File: config.mk
export PLATFORM = ihp-sg13g2
export DESIGN_NAME = rnn_feature_frame_loader
export DESIGN_NICKNAME = d
export VERILOG_FILES = /design/src/rtl/rnn_feature_frame_loader.sv
export SDC_FILE = /design/constraint.sdc
export NUM_CORES = 2
export LEC_CHECK = 0
export BUFFER_PORTS_ARGS = -buffer_cell sg13g2_buf_2
export CORE_ASPECT_RATIO = 0.7
export CORE_MARGIN = 25
export CORE_UTILIZATION = 55
export DETAILED_ROUTE_END_ITERATION = 10
export HOLD_SLACK_MARGIN = 0.15
export PLACE_DENSITY_LB_ADDON = 0.15
export SYNTH_ARGS = -nofsm -noshare
export SYNTH_HDL_FRONTEND = slang
export SYNTH_SLANG_ARGS = --single-unit
File: constraint.sdc
create_clock -name clk -period 2.2 [get_ports clk]
set_input_delay 0.44 -clock clk [delete_from_list [all_inputs] [get_ports clk]]
set_output_delay 0.44 -clock clk [all_outputs]
set_load 0.01 [all_outputs]
File: src/rtl/rnn_feature_frame_loader.sv
// Feature frame loader: assembles N_FEAT streamed words into a frame and holds it for the RNN.
// The fill buffer and the hold register are separate, so the next frame can fill while the RNN works.
module rnn_feature_frame_loader #(
  parameter int FIXED  = 32,
  parameter int N_FEAT = 42,
  parameter int CNT_W  = 6
) (
  input  logic                    clk,
  input  logic                    rst_n,
  input  logic                    s_valid,
  output logic                    s_ready,
  input  logic [FIXED-1:0]        s_data,
  input  logic                    s_last,
  output logic [N_FEAT*FIXED-1:0] feature,
  output logic                    feature_valid,
  input  logic                    feature_ack,
  output logic                    frame_err
);

  typedef enum logic [0:0] {
    ST_FILL = 1'b0,
    ST_XFER = 1'b1
  } state_e;

  localparam logic [CNT_W-1:0] LAST_IDX = CNT_W'(N_FEAT - 1);
  localparam logic [CNT_W-1:0] IDX_ONE  = CNT_W'(1);

  state_e                       state_q, state_d;
  logic [CNT_W-1:0]             idx_q, idx_d;
  logic [N_FEAT-1:0][FIXED-1:0] fill_q, fill_d;
  logic [N_FEAT-1:0][FIXED-1:0] hold_q, hold_d;
  logic                         fv_q, fv_d;
  logic                         err_q, err_d;
  logic                         rdy_q, rdy_d;
  logic                         accept_s;

  assign accept_s      = s_valid && rdy_q;
  assign s_ready       = rdy_q;
  assign feature       = hold_q;
  assign feature_valid = fv_q;
  assign frame_err     = err_q;

  // Next-state logic: word capture, frame-end checks and fill->hold transfer.
  always_comb begin
    state_d = state_q;
    idx_d   = idx_q;
    fill_d  = fill_q;
    hold_d  = hold_q;
    err_d   = 1'b0;

    if (feature_ack && fv_q) begin
      fv_d = 1'b0;
    end else begin
      fv_d = fv_q;
    end

    case (state_q)
      ST_FILL: begin
        if (accept_s) begin
          fill_d[idx_q] = s_data;
          if (idx_q == LAST_IDX) begin
            idx_d = {CNT_W{1'b0}};
            if (s_last) begin
              state_d = ST_XFER;
            end else begin
              err_d = 1'b1;
            end
          end else if (s_last) begin
            idx_d = {CNT_W{1'b0}};
            err_d = 1'b1;
          end else begin
            idx_d = idx_q + IDX_ONE;
          end
        end else begin
          idx_d = idx_q;
        end
      end
      ST_XFER: begin
        // An ack in the same cycle frees the hold register, so the reload has no bubble.
        if (!fv_q || feature_ack) begin
          hold_d  = fill_q;
          fv_d    = 1'b1;
          state_d = ST_FILL;
        end else begin
          state_d = ST_XFER;
        end
      end
      default: begin
        state_d = ST_FILL;
        idx_d   = {CNT_W{1'b0}};
      end
    endcase

    rdy_d = (state_d == ST_FILL);
  end

  // State, buffers and registered outputs.
  always_ff @(posedge clk or negedge rst_n) begin
    if (!rst_n) begin
      state_q <= ST_FILL;
      idx_q   <= {CNT_W{1'b0}};
      fill_q  <= {(N_FEAT*FIXED){1'b0}};
      hold_q  <= {(N_FEAT*FIXED){1'b0}};
      fv_q    <= 1'b0;
      err_q   <= 1'b0;
      rdy_q   <= 1'b0;
    end else begin
      state_q <= state_d;
      idx_q   <= idx_d;
      fill_q  <= fill_d;
      hold_q  <= hold_d;
      fv_q    <= fv_d;
      err_q   <= err_d;
      rdy_q   <= rdy_d;
    end
  end

endmodule
; Word level (Yosys, flattened, before mapping)
; Index checks and enable logic that the tools add are counted.
; Widths: inputs -> output; s select.
[totals]
word_cells = 119
reg_bits = 2698
[op_classes]
n_reduce_logical = 7
n_addsub = 1
magnitude_cmp = 2
mux = 17
bitwise_logic = 2
n_eq_ne = 1
[ops]
columns = cell, count
row1 = $bwmux 1344, 1
row2 = $demux 32 s6, 1
row3 = $mux 32, 1
row4 = $mux 6, 2
row5 = $mux 1, 11
row6 = $lt 6x7->1 const B, 1
row7 = $add 6x1->6 const B, 1
row8 = $eq 6x6->1 const B, 1
row9 = $ge 6x1->1 const B, 1
row10 = $reduce_and 2->1, 2
row11 = $logic_and 1x1->1, 3
row12 = $not 1->1, 2
row13 = $pmux 1 s2, 1
row14 = $logic_not 1->1, 1
row15 = $logic_or 1x1->1, 1

; Depth between registers and ports, before layout
[depth]
ltp_word = 5
depth_mapped = 9
ltp_nobuf = 4

; Worst setup path after synthesis
; Ideal clock, no wire load.
[synth_timing]
path_kind = in2reg
start = input s_valid
end = register fill_q[705] in the netlist's numbering
setup_ps = 122
path_slack_ps = 790
arrival_time_ps = 1288
stages = 8
n_path_buf = 4
path_cell_list = nand3b_1 -> buf_4 -> or4_1 -> buf_1 -> nor2_1 -> buf_4 -> buf_8 -> mux2_1
[synth_via]
elab_chain_cells = 2
[synth_lines]
columns = item, line_no
row1 = from (decl), 10  ; input logic s_valid,
row2 = $logic_and 1x1->1, 37  ; assign accept_s = s_valid && rdy_q;
row3 = $reduce_and 2->1 (no source line), n/a
row4 = to (signal assigned), 102  ; fill_q <= {(N_FEAT*FIXED){1'b0}};
row5 = to (signal assigned), 110  ; fill_q <= fill_d;
row6 = to (decl), 30  ; logic [N_FEAT-1:0][FIXED-1:0] fill_q, fill_d;
; No other way between the ends.
; A chain may end at the register's enable or synchronous reset.

; Worst setup path in the final report
[layout_timing]
start = register state_q
end = register fill_q[755] in the netlist's numbering
[layout_via]
elab_chain_cells = 2
[layout_lines]
columns = item, line_no
row1 = from (decl), 28  ; state_e state_q, state_d;
row2 = from (signal assigned), 108  ; state_q <= state_d;
row3 = $not 1->1 (no source line), n/a
row4 = $reduce_and 2->1 (no source line), n/a
; No other way between the ends.

==> impl_metrics.env <==
export IMPL_ctsLongestPathBuffers=4
export IMPL_synth_seq_cells=2698
export IMPL_grt_max_degree=17
export IMPL_ys_types=29
export IMPL_switchingPower_mw=17.8
export IMPL_final_area_mm2=0.227
export IMPL_tightest_slew_ps=671
export IMPL_synth_seq_area_share_pct=70.2
export IMPL_p_int_mw=101
export IMPL_ios=1384
export IMPL_finClkSkew_ps=10.0
export IMPL_critPathMaxFanout=8
export IMPL_nWellTaps=0
export IMPL_antenna_left=0
export IMPL_pre_cts_ws_ps=-83.0
export IMPL_rr_startpoint="state_q"
export IMPL_final_cell_mix="dfrbpq_1, mux2_1, buf_2"
export IMPL_drv_cap=0
export IMPL_drtIter0Drc=3154
export IMPL_syn_num_nets=6040
export IMPL_arrival_ps=2340
export IMPL_p_sw_share_pct=15.0
export IMPL_cts_clk_slew_worst_paths_ps=30
export IMPL_grt_usage_pct=14.3
export IMPL_via_per_inst=6.78
export IMPL_hold_viol=0
export IMPL_cts_buffers_inserted=419
export IMPL_grt_pass1_vias=63958
export IMPL_drv_fanout=3
export IMPL_numPortBuffers=1383
export IMPL_drive_gt1_share_pct=25.1
export IMPL_synthCells=6003
export IMPL_holdWs_ps=309
export IMPL_routed_wl_um=469000
export IMPL_hold_path_class="reg2reg"
export IMPL_relSlewSlack_pct=73.2
export IMPL_cts_tree="built"
export IMPL_p_leak_nw=9220
export IMPL_rows=129
export IMPL_rsz0062_at_grt="false"
export IMPL_post_route_period_util_pct=91.3
export IMPL_num_vias=58569
export IMPL_finalSetupViolations=0
export IMPL_dieArea_mm2=0.404
export IMPL_drc=0
export IMPL_yosysWarnings=1
export IMPL_dp_cells=8157
export IMPL_core_mm2=0.341
export IMPL_hpwlAfterDp_um=372000
export IMPL_fin_nets=8619
export IMPL_irDropWorstVdd_v=0.0207
export IMPL_root_buffer="buf_16"
export IMPL_status="complete, but fails checks"
export IMPL_fin_ws_ps=191
export IMPL_power_frac_comb_pct=2.6
export IMPL_clk_latency_ps=460
export IMPL_crit_path_end_kind="register"
export IMPL_first_pass_iters=5
export IMPL_die_y_um=540
export IMPL_critPathRequiredTime_ps=2530
export IMPL_max_clock_freq_mhz=498
export IMPL_final_common_cell="dfrbpq_1"
export IMPL_wl_per_cell_um=54.3
export IMPL_fin_cells=8636
export IMPL_hold_start="fill_q[866]"
export IMPL_worst_path_max_delay_cell="nor4_1"
export IMPL_grt_overflow_total=0
export IMPL_placed_area_mm2=0.206
export IMPL_gp_congestion=0.590
export IMPL_p_per_area_mw_per_mm2=524
export IMPL_worstSetupPathType="reg2reg"
export IMPL_fin_crit_ps=2010
export IMPL_cp_startpoint="state_q"
export IMPL_cts_sinks=2698
export IMPL_syn_avg_cell_area_um2=31.4
export IMPL_fp_dieW_um=749
export IMPL_syn2layout_area_growth_pct=20.5
export IMPL_antenna_found_initial=10
export IMPL_cts_max_level=6
export IMPL_synth_area_mm2=0.188
export IMPL_post_cts_setup_buffers=0
export IMPL_cp_cell_sequence="nand3b_1, buf_1, nor4_1, buf_8, buf_1, mux2_1"
export IMPL_start_kind="register"
export IMPL_seqPwrFrac_pct=58.9
export IMPL_violations="fanout limit"
export IMPL_initial_core_util_pct=55.3
export IMPL_grt_pass1_wl_um=635000
export IMPL_critPathMaxStageDelay_ps=560
export IMPL_power_frac_clock_pct=38.6
export IMPL_slew_viol_final=0
export IMPL_post_route_util_pct=66.6
export IMPL_path_common_cell="buf_1"
## repair_timing
| action | 4_1_cts | 5_1_grt |
|---|---|---|
| hold endpoints to repair | 8 | 0 |
| gates resized for setup | 0 | 0 |
| hold buffers | 4 | 0 |
## final timing paths
check	slack (ps)	endpoint	cells after the start
max in group asynchronous	1060	feature[634]	6
min	310	feature[866]	1
max reg2reg	190	fill_q[755]	6
max	190	fill_q[755]	6
min in group asynchronous	400	feature[1023]	3
min reg2reg	310	feature[866]	1
## per-layer routing
layer | part of all wire (%) | wire [um] | up-vias | GRT usage [%]
Metal2 | 49 | 230000 | 29088 | 31.9
Metal3 | 48 | 227000 | 856 | 25.4
Metal1 | - | - | 28591 | -
Metal5 | 0.12 | 556 | - | 0
Metal4 | 2.5 | 11800 | 34 | 0.620
## power groups by stage
stage / registers (mW) / logic, mW / clock network (mW)
after floorplan: 70.0 / 1.34 / 0
after global placement: 70.5 / 2.98 / 0
after detailed placement: 70.5 / 3.06 / 0
after CTS: 70.0 / 3.07 / 45.7
after global routing: 70.1 / 3.31 / 47.5
final: 70.0 / 3.05 / 45.9
## through the flow
step | total power [mW] | setup TNS [ps]
2_1_floorplan | 71.4 | 0
3_3_place_gp | 73.5 | -1140
5_1_grt | 121 | 0
6_report | 119 | 0
4_1_cts | 119 | 0
3_5_place_dp | 73.5 | -957
## critical path: cells and delay by family, from the launching register on
family	cells	cell delay [ps]
flip-flops	1	220
multiplexers	1	220
AND/OR/NAND/NOR	2	800
buffers and inverters	3	640
## cells in the mapped netlist
cell	instances	share of area [%]
mux2_1	2688	26
buf_4	71	0.55
or2_1	3	0.014
nand2b_1	7	0.034
o21ai_1	6	0.029
buf_1	165	0.64
or4_1	1	0.0077
nand2_1	24	0.092
buf_16	12	0.29
nand3_1	2	0.0096
buf_2	175	0.84
buf_8	85	1.1
a21oi_1	1	0.0048
nand2_2	1	0.0058
nand3b_1	2	0.013
xnor2_1	4	0.031
inv_1	3	0.0087
and2_1	3	0.014
or3_1	4	0.027
dfrbpq_1	2698	70
nor3_2	7	0.061
nor4_1	3	0.017
nand4_1	2	0.012
nor2b_1	4	0.019
a22oi_1	1	0.0058
nor2b_2	4	0.027
nor2_1	19	0.073
nor3_1	7	0.034
inv_2	1	0.0039
## cells by family (layout without fill, tap and decap cells)
| family | after synthesis | after routing | share of synthesized area [%] |
|---|---|---|---|
| flops | 2698 | 2698 | 70.2 |
| mux | 2688 | 2688 | 25.9 |
| buf+inv | 512 | 3136 | 3.39 |
| compound gates | 8 | 8 | 0.0395 |
| simple gates | 93 | 93 | 0.461 |
| xor+xnor | 4 | 4 | 0.0308 |
| other cells | 0 | 9 | 0 |
## layout make-up
class / count / area (um2)
Clock buffer: 466 / 21100
Inverter: 4 / 23.6
Fill cell: 13685 / 114000
Multi-Input combinational cell: 2793 / 49800
Antenna cell: 9 / 49.0
Sequential cell: 2698 / 132000
Timing Repair Buffer: 2666 / 23800
## state kept, by name (all words and copies together) (netlist names)
name / count
idx_q: 6
s_ready: 1
state_q: 1
feature: 1344
feature_valid: 1
fill_q: 1344
frame_err: 1
No activity file was read; power rests on OpenSTA's default activity.
